[src/rtl/pulse_gen_mc_if.sv]
// ---------------------------------------------------------------------------
// pulse_gen_mc_if
// Bundles the channel-side signals of pulse_gen_mc.
//   IN      : raw channel inputs, asynchronous to clk (driven by master)
//   MODE    : shared edge select 00 rise / 01 fall / 10 both / 11 off
//   OUT     : per-channel registered pulse outputs (driven by slave)
//   BUSY    : per-channel pulse-active flag, equal to OUT
//   EVT_CLR : synchronous clear of event counters (PULSE_GEN_MC_EVT_CNT_EN only)
//   EVT_CNT : per-channel accepted-event counts, channel 0 in LSBs
//             (PULSE_GEN_MC_EVT_CNT_EN only)
// Optional signals exist only when the macro PULSE_GEN_MC_EVT_CNT_EN is defined.
// ---------------------------------------------------------------------------
interface pulse_gen_mc_if #(
    parameter int NUM_CH = 4,
    parameter int EVT_W  = 8
);
    logic [NUM_CH-1:0]       IN;
    logic [1:0]              MODE;
    logic [NUM_CH-1:0]       OUT;
    logic [NUM_CH-1:0]       BUSY;
`ifdef PULSE_GEN_MC_EVT_CNT_EN
    logic                    EVT_CLR;
    logic [NUM_CH*EVT_W-1:0] EVT_CNT;

    modport master (output IN, MODE, EVT_CLR, input  OUT, BUSY, EVT_CNT);
    modport slave  (input  IN, MODE, EVT_CLR, output OUT, BUSY, EVT_CNT);
`else
    modport master (output IN, MODE, input  OUT, BUSY);
    modport slave  (input  IN, MODE, output OUT, BUSY);
`endif

    if (NUM_CH < 1 || EVT_W < 1) begin : g_bad_param
        $error("pulse_gen_mc_if: NUM_CH and EVT_W must be >= 1");
    end
endinterface

[src/rtl/pulse_gen_mc.sv]
// ---------------------------------------------------------------------------
// pulse_gen_mc
// Multi-channel edge-to-pulse generator. Each channel synchronises its raw
// input through SYNC_STAGES flops, detects the edge type selected by the
// shared MODE and emits a registered pulse PULSE_LEN cycles long. With
// RETRIG=1 an event during an active pulse reloads the length; with RETRIG=0
// it is ignored until the counter has reached zero.
// Ports:
//   clk : system clock, rising edge
//   rst : asynchronous active-low reset
//   bus : pulse_gen_mc_if.slave (IN, MODE, OUT, BUSY [, EVT_CLR, EVT_CNT])
// Optional feature macro: PULSE_GEN_MC_EVT_CNT_EN adds saturating per-channel
// accepted-event counters with a synchronous clear.
// ---------------------------------------------------------------------------
module pulse_gen_mc #(
    parameter int NUM_CH      = 4,
    parameter int SYNC_STAGES = 2,
    parameter int PULSE_W     = 4,
    parameter int PULSE_LEN   = 1,
    parameter int RETRIG      = 1,
    parameter int EVT_W       = 8
) (
    input  logic          clk,
    input  logic          rst,
    pulse_gen_mc_if.slave bus
);
    if (PULSE_LEN < 1 || PULSE_LEN > (2**PULSE_W) - 1 || SYNC_STAGES < 1 ||
        NUM_CH < 1 || EVT_W < 1) begin : g_bad_param
        $error("pulse_gen_mc: illegal PULSE_LEN / PULSE_W / SYNC_STAGES / NUM_CH / EVT_W");
    end

    localparam logic [PULSE_W-1:0] LEN_C = PULSE_W'(PULSE_LEN);
    localparam logic [PULSE_W-1:0] ONE_C = PULSE_W'(1);

    logic [NUM_CH-1:0]  sync_q [SYNC_STAGES];
    logic [NUM_CH-1:0]  prev_q;
    logic [NUM_CH-1:0]  s_w;
    logic [NUM_CH-1:0]  rise_w;
    logic [NUM_CH-1:0]  fall_w;
    logic [NUM_CH-1:0]  evt_w;
    logic [NUM_CH-1:0]  accept_w;
    logic [PULSE_W-1:0] cnt_q [NUM_CH];
    logic [PULSE_W-1:0] cnt_d [NUM_CH];
    logic [NUM_CH-1:0]  out_q;
    logic [NUM_CH-1:0]  out_d;

    // Synchroniser chain and previous-value register
    always_ff @(posedge clk or negedge rst) begin
        if (!rst) begin
            for (int k = 0; k < SYNC_STAGES; k++) begin
                sync_q[k] <= '0;
            end
            prev_q <= '0;
        end else begin
            sync_q[0] <= bus.IN;
            for (int k = 1; k < SYNC_STAGES; k++) begin
                sync_q[k] <= sync_q[k-1];
            end
            prev_q <= s_w;
        end
    end

    assign s_w = sync_q[SYNC_STAGES-1];

    // Edge detection uses the MODE of the current cycle, so a MODE change
    // applies to edges seen in the same cycle.
    always_comb begin
        rise_w = s_w & ~prev_q;
        fall_w = ~s_w & prev_q;
        case (bus.MODE)
            2'b00:   evt_w = rise_w;
            2'b01:   evt_w = fall_w;
            2'b10:   evt_w = rise_w | fall_w;
            default: evt_w = '0;
        endcase
    end

    // Pulse counter next state. MODE only gates new events; a running count
    // always drains, so in-flight pulses are never truncated. With RETRIG=0
    // an event in the cycle the count goes 1->0 is still rejected, which
    // guarantees a low gap between consecutive pulses.
    always_comb begin
        accept_w = '0;
        out_d    = '0;
        for (int c = 0; c < NUM_CH; c++) begin
            cnt_d[c]    = '0;
            accept_w[c] = evt_w[c] & ((RETRIG != 0) || (cnt_q[c] == '0));
            if (accept_w[c]) begin
                cnt_d[c] = LEN_C;
                out_d[c] = 1'b1;
            end else if (cnt_q[c] > ONE_C) begin
                cnt_d[c] = cnt_q[c] - ONE_C;
                out_d[c] = 1'b1;
            end
        end
    end

    always_ff @(posedge clk or negedge rst) begin
        if (!rst) begin
            for (int c = 0; c < NUM_CH; c++) begin
                cnt_q[c] <= '0;
            end
            out_q <= '0;
        end else begin
            for (int c = 0; c < NUM_CH; c++) begin
                cnt_q[c] <= cnt_d[c];
            end
            out_q <= out_d;
        end
    end

    assign bus.OUT  = out_q;
    assign bus.BUSY = out_q;

`ifdef PULSE_GEN_MC_EVT_CNT_EN
    logic [EVT_W-1:0] ecnt_q [NUM_CH];

    // Saturating accepted-event counters; clear wins over increment.
    always_ff @(posedge clk or negedge rst) begin
        if (!rst) begin
            for (int c = 0; c < NUM_CH; c++) begin
                ecnt_q[c] <= '0;
            end
        end else begin
            for (int c = 0; c < NUM_CH; c++) begin
                if (bus.EVT_CLR) begin
                    ecnt_q[c] <= '0;
                end else if (accept_w[c] && (ecnt_q[c] != '1)) begin
                    ecnt_q[c] <= ecnt_q[c] + EVT_W'(1);
                end
            end
        end
    end

    always_comb begin
        bus.EVT_CNT = '0;
        for (int c = 0; c < NUM_CH; c++) begin
            bus.EVT_CNT[c*EVT_W +: EVT_W] = ecnt_q[c];
        end
    end
`endif
endmodule

[src/flat_wrapper.sv]
// flat-port wrapper written by rule: the top's interface ports become plain ports
module pulse_gen_mc_flat 
#(
    parameter int NUM_CH      = 4,
    parameter int SYNC_STAGES = 2,
    parameter int PULSE_W     = 4,
    parameter int PULSE_LEN   = 1,
    parameter int RETRIG      = 1,
    parameter int EVT_W       = 8
)
  (clk, rst, bus_IN, bus_MODE, bus_OUT, bus_BUSY);
  pulse_gen_mc_if #(.NUM_CH(NUM_CH), .EVT_W(EVT_W)) bus_i ();
  input  logic clk;
  input  logic rst;
  input wire logic [$bits(bus_i.IN)-1:0] bus_IN;
  input wire logic [$bits(bus_i.MODE)-1:0] bus_MODE;
  output wire logic [$bits(bus_i.OUT)-1:0] bus_OUT;
  output wire logic [$bits(bus_i.BUSY)-1:0] bus_BUSY;
  assign bus_i.IN = bus_IN;
  assign bus_i.MODE = bus_MODE;
  assign bus_OUT = bus_i.OUT;
  assign bus_BUSY = bus_i.BUSY;
  pulse_gen_mc #(.NUM_CH(NUM_CH), .SYNC_STAGES(SYNC_STAGES), .PULSE_W(PULSE_W), .PULSE_LEN(PULSE_LEN), .RETRIG(RETRIG), .EVT_W(EVT_W)) u_core (.clk(clk), .rst(rst), .bus(bus_i));
endmodule
[config.mk]
export PLATFORM = ihp-sg13g2
export DESIGN_NAME = pulse_gen_mc_flat
export DESIGN_NICKNAME = d
export VERILOG_FILES = /design/src/rtl/pulse_gen_mc_if.sv /design/src/rtl/pulse_gen_mc.sv /design/src/flat_wrapper.sv
export SDC_FILE = /design/constraint.sdc
export NUM_CORES = 1
export LEC_CHECK = 0
export BUFFER_PORTS_ARGS = -buffer_cell sg13g2_buf_4
export CORE_MARGIN = 20
export CORE_UTILIZATION = 55
export DETAILED_ROUTE_END_ITERATION = 7
export GPL_ROUTABILITY_DRIVEN = 1
export GPL_TIMING_DRIVEN = 0
export HOLD_SLACK_MARGIN = 0.08
export MAX_ROUTING_LAYER = Metal4
export PLACE_DENSITY = 0.8
export SLEW_MARGIN = 20
export SYNTH_ARGS = -nofsm -noshare
export SYNTH_HDL_FRONTEND = slang
export SYNTH_SLANG_ARGS = --single-unit
[constraint.sdc]
create_clock -name clk -period 0.8 [get_ports clk]
set_input_delay 0.16 -clock clk [delete_from_list [all_inputs] [get_ports clk]]
set_output_delay 0.16 -clock clk [all_outputs]
set_load 0.05 [all_outputs]
# ---- After elaboration in Yosys (flattened, before gate mapping)
# Cells that the tools add are included.
dict set report totals {
  elab_cells 41
  output_inout_bits 8
  reg_bits 32
  inputBits 8
}
dict set report classes {
  bitwise 5
  muxes 17
  n_reduce_logical 1
  eq_ne 2
  add_sub_neg 4
  magnitude_cmp 4
}
# operator n
set ops {}
lappend ops {{2-to-1 mux 4 bit} 8}
lappend ops {{> comparator 4 x 1 -> 1 bit, second input constant} 4}
lappend ops {{subtractor 4 x 1 -> 4 bit, second input constant} 4}
lappend ops {{case mux 4 bit (3 select lines)} 1}
lappend ops {{AND 4 bit} 2}
lappend ops {{2-to-1 mux 1 bit} 8}
lappend ops {{inverter 4 bit} 2}
lappend ops {{OR 4 bit} 1}
lappend ops {{equality test 2 x 1 -> 1 bit, second input constant} 1}
lappend ops {{equality test 2 bit, second input constant} 1}
lappend ops {{zero test 2 bit} 1}

# ---- Logic depth before layout (Yosys ltp)
# Gate-level depths: netlist of run 1.
dict set report logic_depth {
  ltp_word 5
  ltp_mapped 3
  ltp_nobuf 3
}

# ---- Worst setup path after synthesis of run 1
# No wires, ideal clock.
dict set report synth_timing {
  path_type {reg-to-output}
  from {register u_core.out_q[0], in the netlist u_core.bus.BUSY[0]}
  to {output bus_OUT[0]}
  path_buffers 1
  path_stages_with_launch 2
  required_time_ns 0.640
  slack_ns 0.093
  arrival_ns 0.547
  cell_sequence {dfrbpq_1 buf_1}
}
# element line_no
set synth_lines {}
lappend synth_lines {{start: declaration} pulse_gen_mc.sv:44} ;# logic [NUM_CH-1:0] out_q;
lappend synth_lines {{start signal: assignment} pulse_gen_mc.sv:108} ;# out_q <= out_d;
lappend synth_lines {{end: declaration} flat_wrapper.sv:17} ;# output wire logic [$bits(bus_i.OUT)-1:0] bus_OUT;
# No word-level cell between the ends.

# ---- Worst setup path in the final report of run 1
dict set report layout_timing {
  from {register u_core.prev_q[0]}
  to {register u_core.out_q[0], in the netlist u_core.bus.BUSY[0]}
}
dict set report layout_between {
  elab_chain_cells 5
  elab_cells_between_ends 6
  cone_classes {mux: 2; bitwise: 4}
}
# element line_no
set layout_lines {}
lappend layout_lines {{start: declaration} pulse_gen_mc.sv:36} ;# logic [NUM_CH-1:0] prev_q;
lappend layout_lines {{start signal: assignment} pulse_gen_mc.sv:59} ;# prev_q <= s_w;
lappend layout_lines {{inverter 4 bit} pulse_gen_mc.sv:68} ;# rise_w = s_w & ~prev_q;
lappend layout_lines {{AND 4 bit} pulse_gen_mc.sv:68}
lappend layout_lines {{OR 4 bit} pulse_gen_mc.sv:73} ;# 2'b10: evt_w = rise_w | fall_w;
lappend layout_lines {{case mux 4 bit (3 select lines) (*)} pulse_gen_mc.sv:70} ;# case (bus.MODE)
lappend layout_lines {{2-to-1 mux 1 bit (*)} pulse_gen_mc.sv:88} ;# if (accept_w[c]) begin
lappend layout_lines {{via u_core.out_d[0]} pulse_gen_mc.sv:45} ;# logic [NUM_CH-1:0] out_d;
# The timed path passes the listed nets; every way through them passes the cells marked *.

==> metrics.md, run 1 <==
| Metric | Value |
|---|---|
| Run status | finished, final reports clean |
| Metal4 usage | 0% |
| Initial antenna violation count | 0 |
| Die height | 106 um |
| Most frequent cells in the layout | dfrbpq_1 (30), buf_4 (12), buf_2 (11) |
| First-pass GRT wire length | 5840 um |
| GPL Wtd Cong | 0.601 |
| Fmax | 1290 MHz |
| Final HPWL DP | 2550 um |
| Final hold slack | approximately 190 ps |
| R2r startpoint | u_core.prev_q[0]$_DFF_PN0_ |
| Final Setup Violations | 0 |
| First-pass iteration count of the detailed router | 4 |
| IO Count | 16 |
| Reg2reg end | u_core.bus.BUSY[0]$_DFF_PN0_ |
| Max-slew violations | 0 |
| Commonest non-fill, non-tap cell in the layout | dfrbpq_1 |
| Worst-path cell chain | nor2b_2 > a22oi_1 > buf_1 > nand3_1 |
| Die Span X | 106 um |
| Fin util | 71.9% |
| Peak supply drop | around 9500 uV |
| Share of cells above drive strength 1 | 22.1% |
| Clk_skew | 6.90 ps |
| Tap cells | 0 |
| R2R cell count | 4 |
| Post-DRT Antenna Nets | 0 |
| Max-cap violations | 0 |
| Metal3 Resource Use GR | between 7 and 8% |
| DR WL/cell | roughly 24 um |
| Rel. slew slack | 90.4% |
| Worst-path fanout max | 5 |
| Starting density of the core | 60.1% |
| Syn avg cell area | 21.4 um^2 |
| Post-synth design cell area | approximately 2400 um^2 |
| Unique cell type count in the Yosys netlist | 21 |
| Worst Hold Path EP | u_core.s_w[3]$_DFF_PN0_ |
| CP peak stage delay | 190 ps |
| Gr ovfl total | 0 |
| R2r setup slk | 30 ps |
| Area after DPL | 2630 um^2 |
| Slowest CP cell | a22oi_1 |
| Synth Net Count | 119 |
| Grt peak-use layer | Metal2 |
| Largest net degree at the start of global routing | 9 |
| Sequential fraction of the synthesis area | approximately 66% |
| Via Count | 924 |
| Fin nets | 155 |
| Row cnt | 16 |
| Area delta synth->final | 19.6% |
| Vias in the first global route | between 900 and 1000 |
| GRT Metal2 Usage | 12.7% |
| Design Area, Final | 2840 um^2 |
| Metal4 routed WL | about 46 um |
| Detailed Route WL | ~3500 um |
| Gr usage total | 6.81% |
| First-iteration detailed-routing DRC count | 36 |
| Startpoint Class | flop |
| Worst setup path class | reg -> reg |
| Final min period | a little under 800 ps |
| TritonCTS clock tree | built |
| Hold_sp | u_core.sync_q[7]$_DFF_PN0_ |
| Mapped Cells | 111 |
| Worst Tran Pin Value | 240 ps |
| Vias per std cell | 6.37 |
| Clock Path Buffers | 2 |
| CP endpoint kind | flop |
| Number of CTS-inserted buffers | 9 |
| WL Metal3 | 1470 um |
| DRC Markers | 0 |
| Worst EP required | 900 ps |
| Hold path depth | 0 |
| H-tree levels | 3 |
| Antenna Cells | 0 |
| # clock sinks | 32 |
| Worst Hold Class | reg -> reg |
| RSZ-0062 raised after global routing | yes |
| Lkg Pwr | 87.8 nW |
| Final Hold Fails | 0 |
| Synthesized flop and latch total | 32 |
| Total core area | 3950 um^2 |
| Number of port buffers | 15 |
| Tcrit/Tclk final | 96.6% |
| Critical Path AT | 870 ps |
| Max-fanout violation count | 0 |
| DRT Metal2 WL | 1970 um |
| Clock Tree Root | buf_2 |
| Clk pin slew, worst setup/hold paths | 50 ps |
| P per Cell Area | about 1100 nW/um^2 |
| Setup TNS | 0 ps |
| Die ar. | 11200 um^2 |
| Yosys warnings | 1 |
| Clock latency at the later pin of the worst-skew pair | about 230 ps |
-- cells by family after synthesis --
| logic type | Yosys count | synth area share [%] |
|---|---|---|
| AO/OA/AOI/OAI | 20 | 9.71 |
| AND/OR/NAND/NOR | 54 | 22.2 |
| multiplexers | 1 | 0.765 |
| flip-flops | 32 | 66.1 |
| buffers and inverters | 4 | 1.22 |
-- Yosys cell counts (all sizes together) --
cell type | count | area share, %
dfrbpq | 32 | 66
nand3 | 8 | 3.1
nor2 | 8 | 2.4
a221oi | 6 | 3.7
nand2 | 6 | 1.8
o21ai | 6 | 2.3
nand2b | 5 | 2.1
or2 | 5 | 1.9
a21o | 4 | 2.1
and4 | 4 | 2.4
buf | 4 | 1.2
nand3b | 4 | 2.1
nor3 | 4 | 1.5
or3 | 4 | 2.1
a21oi | 3 | 1.1
nor2b | 3 | 1.1
and3 | 2 | 1.1
a22oi | 1 | 0.46
and2 | 1 | 0.38
mux2 | 1 | 0.76
-- metal layers --
metal	vias to the layer above	part of all wire, %
Metal2	416	56
Metal4	0	1.3
Metal3	14	42
Metal1	494	-
Metal5	-	0
-- worst max path at each step --
| stage | slack, ps | endpoint | from |
|---|---|---|---|
| 2_1_floorplan | 90 | bus_OUT[0] | u_core.bus.BUSY[0]$_DFF_PN0_ |
| 3_3_place_gp | 6 | u_core.cnt_q[11]$_DFF_PN0_ | bus_MODE[1] |
| 3_5_place_dp | -220 | u_core.cnt_q[12]$_DFF_PN0_ | rst |
| 4_1_cts | 6 | u_core.s_w[0]$_DFF_PN0_ | rst |
| 5_1_grt | -40 | u_core.bus.BUSY[0]$_DFF_PN0_ | u_core.prev_q[0]$_DFF_PN0_ |
| 6_report | 30 | u_core.bus.BUSY[0]$_DFF_PN0_ | u_core.prev_q[0]$_DFF_PN0_ |
-- worst max-delay path, delay by kind of cell (launching register included) --
family,cells,cell delay [ps]
simple gates,2,150
flops,1,180
buf+inv,1,130
compound gates,1,190
-- through the flow --
step	power, mW	std cells	worst slack [ps]
2_1_floorplan	2.34	111	93.0
3_3_place_gp	2.43	126	5.87
3_5_place_dp	2.44	131	-219
4_1_cts	2.98	144	6.24
5_1_grt	3.08	145	-40.9
6_report	2.99	145	27.2
-- layout make-up --
cell class | instances | area [um^2]
Buffer | 3 | 23.6
Multi-Input combinational cell | 75 | 784
Fill cell | 178 | 1110
Timing Repair Buffer | 26 | 379
Sequential cell | 32 | 1570
Clock buffer | 9 | 81.6
-- sequential cells by signal, indices dropped and copies added, names as in the netlist --
signal           flops
u_core.cnt_q        16
u_core.s_w           4
u_core.bus.BUSY      4
u_core.sync_q        4
u_core.prev_q        4
-- where the power goes --
group | internal (mW) | total [mW] | switching (mW)
logic | 0.104 | 0.222 | 0.118
clock network | 0.220 | 0.543 | 0.323
registers | 2.20 | 2.22 | 0.0245
-- what timing repair did --
| item | 4_1_cts | 5_1_grt |
|---|---|---|
| setup buffers | 0 | 2 |
| resized for setup | 0 | 10 |
| hold buffers | 4 | 0 |
| endpoints found under the setup margin | 0 | 16 |
| hold endpoints to repair | 4 | 0 |
No activity file was read; power rests on OpenSTA's default activity.
==> inputs of run 2 (changes only) <==
PLACE_DENSITY = 0.78   (was 0.8)
==> run 2 against run 1 <==
Cell count decreased by 1.4%. Core utilization decreased by 0.46 points. Register-to-register slack improved by 20 ps. Maximum frequency increased by 2.1%. Non-clock buffer count decreased by 2. Critical path type unchanged. Highest routed layer unchanged.
==> metrics.md, run 2 (synthesis gave the netlist of run 1 again) <==
| Metric | Value |
|---|---|
| Critical Path AT | 860 ps (was 870 ps) |
| Total core area | 3950 um^2 (unchanged) |
| Antenna Cells | 0 (unchanged) |
| Metal4 routed WL | 20 um (was 46 um) |
| Biggest register | u_core.cnt_q (unchanged) |
| Tot Pwr | 2.99 mW (about the same) |
| H-tree levels | 3 (unchanged) |
| Metal3 Resource Use GR | 6.78% (was 7.47%) |
| Commonest non-fill, non-tap cell in the layout | dfrbpq_1 (unchanged) |
| Fillers | 162 (was 178) |
| IO Count | 16 (unchanged) |
| Fmax | 1320 MHz (was 1290 MHz) |
| Number of port buffers | 15 (unchanged) |
| Final Hold Fails | 0 (unchanged) |
| Gr usage total | 6.94% (was 6.81%) |
| Peak supply drop | 8140 uV (was 9480 uV) |
| DR WL/cell | 25.6 um (was 24.0 um) |
| Clock Tree Root | buf_2 (unchanged) |
| DRC Markers | 0 (unchanged) |
| Clock latency at the later pin of the worst-skew pair | 220 ps (was 230 ps) |
| First-iteration detailed-routing DRC count | 55 (was 36) |
| P per Cell Area | 1060 nW/um^2 (was 1050 nW/um^2) |
| Initial antenna violation count | 0 (unchanged) |
| Die ar. | 11200 um^2 (unchanged) |
| R2r startpoint | u_core.prev_q[0]$_DFF_PN0_ (unchanged) |
| Rel. slew slack | 91.4% (was 90.4%) |
| Fin util | 71.5% (was 71.9%) |
| TritonCTS clock tree | built (unchanged) |
| Tap cells | 0 (unchanged) |
| RSZ-0062 raised after global routing | yes (unchanged) |
| Grt peak-use layer | Metal2 (unchanged) |
| DRT Metal2 WL | 2170 um (was 1970 um) |
| First-pass iteration count of the detailed router | 4 (unchanged) |
| GRT Metal2 Usage | 14.1% (was 12.7%) |
| Final HPWL DP | 2660 um (was 2550 um) |
| Worst Tran Pin Value | 216 ps (was 240 ps) |
| # clock sinks | 32 (unchanged) |
| Lkg Pwr | 92.7 nW (was 87.8 nW) |
| Clk_skew | 5.61 ps (was 6.90 ps) |
| Slowest CP cell | dfrbpq_2 (was a22oi_1) |
| Post-DRT Antenna Nets | 0 (unchanged) |
| Worst-path fanout max | 5 (unchanged) |
| Max-cap violations | 0 (unchanged) |
| Hold_sp | u_core.sync_q[4]$_DFF_PN0_ (was u_core.sync_q[7]$_DFF_PN0_) |
| Largest net degree at the start of global routing | 9 (unchanged) |
| Die height | 106 um (unchanged) |
| CP peak stage delay | 190 ps (about the same) |
| Startpoint Class | flop (unchanged) |
| Run status | finished, final reports clean (unchanged) |
| Worst EP required | 900 ps (about the same) |
| Share of cells above drive strength 1 | 21.7% (was 22.1%) |
| Max FFs per register | 16 (unchanged) |
| Fin nets | 153 (was 155) |
| Design Area, Final | 2820 um^2 (was 2840 um^2) |
| Final min period | 757 ps (was 773 ps) |
| Tcrit/Tclk final | 94.6% (was 96.6%) |
| WL Metal3 | 1470 um (about the same) |
| Detailed Route WL | 3660 um (was 3490 um) |
| Gr ovfl total | 0 (unchanged) |
| Die Span X | 106 um (unchanged) |
| Max-fanout violation count | 0 (unchanged) |
| Metal4 usage | 0% (unchanged) |
| Final Setup Violations | 0 (unchanged) |
| Vias in the first global route | 929 (was 982) |
| Clk pin slew, worst setup/hold paths | 50 ps (about the same) |
| Worst Hold Class | reg -> reg (unchanged) |
| Clock Path Buffers | 2 (unchanged) |
| Most frequent cells in the layout | dfrbpq_1 (30), buf_4 (12), buf_2 (11) (unchanged) |
| First-pass GRT wire length | 5870 um (was 5840 um) |
| CP endpoint kind | flop (unchanged) |
| Area delta synth->final | 18.9% (was 19.6%) |
| Area after DPL | 2630 um^2 (unchanged) |
| Starting density of the core | 60.1% (unchanged) |
| CP startpoint | u_core.prev_q[0]$_DFF_PN0_ (unchanged) |
| Worst setup path class | reg -> reg (unchanged) |
| Number of CTS-inserted buffers | 9 (unchanged) |
| Worst-path cell chain | nor2b_2 > a22oi_1 > and4_1 (was nor2b_2 > a22oi_1 > buf_1 > nand3_1) |
| Row cnt | 16 (unchanged) |
| Via Count | 935 (was 924) |
| Vias per std cell | 6.54 (was 6.37) |
| GPL Wtd Cong | 0.604 (was 0.601) |
| Max-slew violations | 0 (unchanged) |
-- run 2: cell count changes in the layout (fill, tap and decap cells not counted) --
cell,delta
buf_1,-2
nor2_2,-1
nor2_1,+1
-- run 2: final timing paths --
kind                                              end  slack [ps]  cells after the start
setup / recovery           u_core.cnt_q[15]$_DFF_PN0_          40                      3
hold / removal                u_core.s_w[0]$_DFF_PN0_         200                      0
setup reg to reg           u_core.cnt_q[15]$_DFF_PN0_          40                      3
hold reg to reg               u_core.s_w[0]$_DFF_PN0_         200                      0
max in group asynchronous  u_core.cnt_q[10]$_DFF_PN0_          70                      4
min in group asynchronous  u_core.prev_q[3]$_DFF_PN0_         260                      2
-- run 2: routing by layer --
| layer | up-vias | share of wire [%] |
|---|---|---|
| Metal5 | - | 0 |
| Metal1 | 495 | - |
| Metal3 | 10 | 40 |
| Metal4 | 0 | 0.55 |
| Metal2 | 430 | 59 |
-- run 2: stage by stage --
stage                     instances  hold slack, ps  TNS, ps  worst slack (ps)
after floorplan                 111             184        0              93.0
after global placement          126             185        0              4.05
after detailed placement        131             184    -3730              -234
after CTS                       144             200        0              6.55
after global routing            143             205    -8.31             -8.31
final                           143             200        0              43.2
-- run 2: layout make-up --
type	count	area, um^2	area share, %
multi-input combinational	75	780	27.7
sequential	32	1570	55.7
buffer	2	14.5	0.514
timing repair buffer	25	374	13.2
clock buffer	9	81.6	2.89
-- run 2: report_power, final --
part / internal [mW] / switching (mW) / total, mW
sequential: 2.20 / 0.0258 / 2.22
combinational: 0.102 / 0.119 / 0.220
clock: 0.220 / 0.324 / 0.544
total: 2.52 / 0.468 / 2.99
-- run 2: what timing repair did --
action	in CTS	in global routing
hold buffers	4	0
endpoints found under the hold margin	4	0
gates resized for setup	1	8
pin swaps	0	2
setup buffers	0	1
setup endpoints to repair	8	17
-- run 2: critical path: cells and delay by family, from the launching register on --
| kind | cells | cell delay [ps] |
|---|---|---|
| AOI/OAI and AO/OA | 1 | 170 |
| DFF | 1 | 190 |
| and+or+nand+nor | 2 | 270 |
==> inputs of run 3 (changes only) <==
clock period = 0.9 ns   (was 0.8 ns; I/O delays follow)
==> run 3 against run 2 <==
Sequential power fell by 11%. Clock power decreased by 11%. Die area did not move. Combinational power decreased by 17%. Routed wire length shrank 1.7%. Clock skew is 0.77 ps lower. Via count is 0.75% higher. Critical path type is now in -> async. Critical endpoint is now u_core.cnt_q[10]$_DFF_PN0_. Largest power group unchanged.
==> metrics.md, run 3 (synthesis gave the netlist of run 1 again) <==
| Metric | Value |
|---|---|
| Fillers | 170 (was 162) |
| Initial antenna violation count | 0 (unchanged) |
| Die height | 106 um (unchanged) |
| Lkg Pwr | 92.7 nW (about the same) |
| Largest net degree at the start of global routing | 9 (unchanged) |
| DR WL/cell | 25.0 um (was 25.6 um) |
| First-pass iteration count of the detailed router | 4 (unchanged) |
| Die Span X | 106 um (unchanged) |
| Clk pin slew, worst setup/hold paths | 50 ps (about the same) |
| Vias per std cell | 6.54 (about the same) |
| Post-CTS resize count | 0 (was 1) |
| Max FFs per register | 16 (unchanged) |
| Vias in the first global route | 925 (was 929) |
| Placed cells | 131 (unchanged) |
| Gr usage total | 6.93% (was 6.94%) |
| Critical Path AT | 860 ps (about the same) |
| Run status | finished, final reports clean (unchanged) |
| First-pass GRT wire length | 5850 um (was 5870 um) |
| GPL Wtd Cong | 0.604 (unchanged) |
| # clock sinks | 32 (unchanged) |
| Worst EP required | 940 ps (was 900 ps) |
| Final Setup Violations | 0 (unchanged) |
| Antenna Cells | 0 (unchanged) |
| P per Cell Area | 951 nW/um^2 (was 1060 nW/um^2) |
| Non-Filler Instances | 144 (was 143) |
| Final min period | 819 ps |
| TritonCTS clock tree | built (unchanged) |
| Worst setup path class | in -> async (was reg -> reg) |
| Number of port buffers | 15 (unchanged) |
| Biggest register | u_core.cnt_q (unchanged) |
| Clk_skew | 4.84 ps (was 5.61 ps) |
| IO Count | 16 (unchanged) |
| Max-slew violations | 0 (unchanged) |
| Final HPWL DP | 2660 um (unchanged) |
| Total core area | 3950 um^2 (unchanged) |
| Area after DPL | 2630 um^2 (unchanged) |
| First-iteration detailed-routing DRC count | 67 (was 55) |
| Gr ovfl total | 0 (unchanged) |
| Row cnt | 16 (unchanged) |
| Die ar. | 11200 um^2 (unchanged) |
| Detailed Route WL | 3590 um (was 3660 um) |
| Peak supply drop | 7300 uV (was 8140 uV) |
| Fin nets | 154 (was 153) |
| Worst Tran Pin Value | 220 ps (was 216 ps) |
| Hold_buf cts | 4 (unchanged) |
| Multi-input combinational cell area | 777 um^2 (was 780 um^2) |
| Clock Path Buffers | 2 (unchanged) |
| Worst Hold Class | reg -> reg (unchanged) |
| Max-fanout violation count | 0 (unchanged) |
| Via Count | 942 (was 935) |
| Clock latency at the later pin of the worst-skew pair | 220 ps (about the same) |
| Commonest non-fill, non-tap cell in the layout | dfrbpq_1 (unchanged) |
| Worst-path fanout max | 8 (was 5) |
| Design Area, Final | 2770 um^2 (was 2820 um^2) |
| Post-CTS setup buffer count | 0 (unchanged) |
| Most frequent cells in the layout | dfrbpq_1 (32), buf_4 (15), buf_1 (9), buf_2 (9) (was dfrbpq_1 (30), buf_4 (12), buf_2 (11)) |
| DRC Markers | 0 (unchanged) |
| Share of cells above drive strength 1 | 17.4% (was 21.7%) |
| Tot Pwr | 2.64 mW (was 2.99 mW) |
| Max-cap violations | 0 (unchanged) |
| Register Area | 1570 um^2 (about the same) |
| Tcrit/Tclk final | 91.0% |
| Fmax | 1220 MHz |
| Startpoint Class | primary input (was flop) |
| Area delta synth->final | 16.9% (was 18.9%) |
| Clock Tree Root | buf_2 (unchanged) |
| Starting density of the core | 60.1% (unchanged) |
| Tap cells | 0 (unchanged) |
| Final Hold Fails | 0 (unchanged) |
| RSZ-0062 raised after global routing | no (was yes) |
| CP endpoint kind | asynchronous set/reset pin (was flop) |
| H-tree levels | 3 (unchanged) |
| Number of CTS-inserted buffers | 9 (unchanged) |
| Post-DRT Antenna Nets | 0 (unchanged) |
| Rel. slew slack | 91.2% (was 91.4%) |
==> run 3: per-stage QoR <==
step	utilization [%]	setup WS, ps	TNS (ps)	hold slack, ps
4_1_cts	70.3	71.4	0	200
3_5_place_dp	66.5	-154	-2400	184
5_1_grt	70.3	23.1	0	205
2_1_floorplan	-	173	0	184
6_report	70.3	81.3	0	201
3_3_place_gp	65.6	84.1	0	185
==> run 3: final timing paths <==
path	from	slack [ps]	cells past startpoint	endpoint
setup / recovery	rst	80	4	u_core.cnt_q[10]$_DFF_PN0_
setup reg to reg	u_core.prev_q[0]$_DFF_PN0_	140	3	u_core.cnt_q[15]$_DFF_PN0_
min in group asynchronous	rst	270	2	u_core.prev_q[3]$_DFF_PN0_
hold / removal	u_core.sync_q[7]$_DFF_PN0_	200	0	u_core.s_w[3]$_DFF_PN0_
hold reg to reg	u_core.sync_q[7]$_DFF_PN0_	200	0	u_core.s_w[3]$_DFF_PN0_
max in group clk	u_core.bus.BUSY[1]$_DFF_PN0_	100	2	bus_OUT[1]
==> run 3: worst max-delay path: stages <==
cell and delay, ps:
buf_4 60, buf_1 130, buf_1 230, buf_1 260
==> run 3: cell type report <==
type | instances | share of cell area [%]
Buffer | 4 | 1.05
Multi-Input combinational cell | 75 | 28.0
Sequential cell | 32 | 56.5
Timing Repair Buffer | 24 | 11.5
Clock buffer | 9 | 2.94
==> run 3: power by group <==
part | switching [mW] | total, mW | internal (mW)
registers | 0.0215 | 1.97 | 1.95
clock network | 0.288 | 0.483 | 0.195
logic | 0.105 | 0.183 | 0.0780
==> run 3: per-layer routing <==
| metal | up-vias | global-route usage (%) | wire, um |
|---|---|---|---|
| Metal1 | 499 | - | - |
| Metal2 | 423 | 14.1 | 2040 |
| Metal3 | 20 | 6.74 | 1490 |
| Metal4 | 0 | 0 | 70 |
| Metal5 | - | - | 0 |
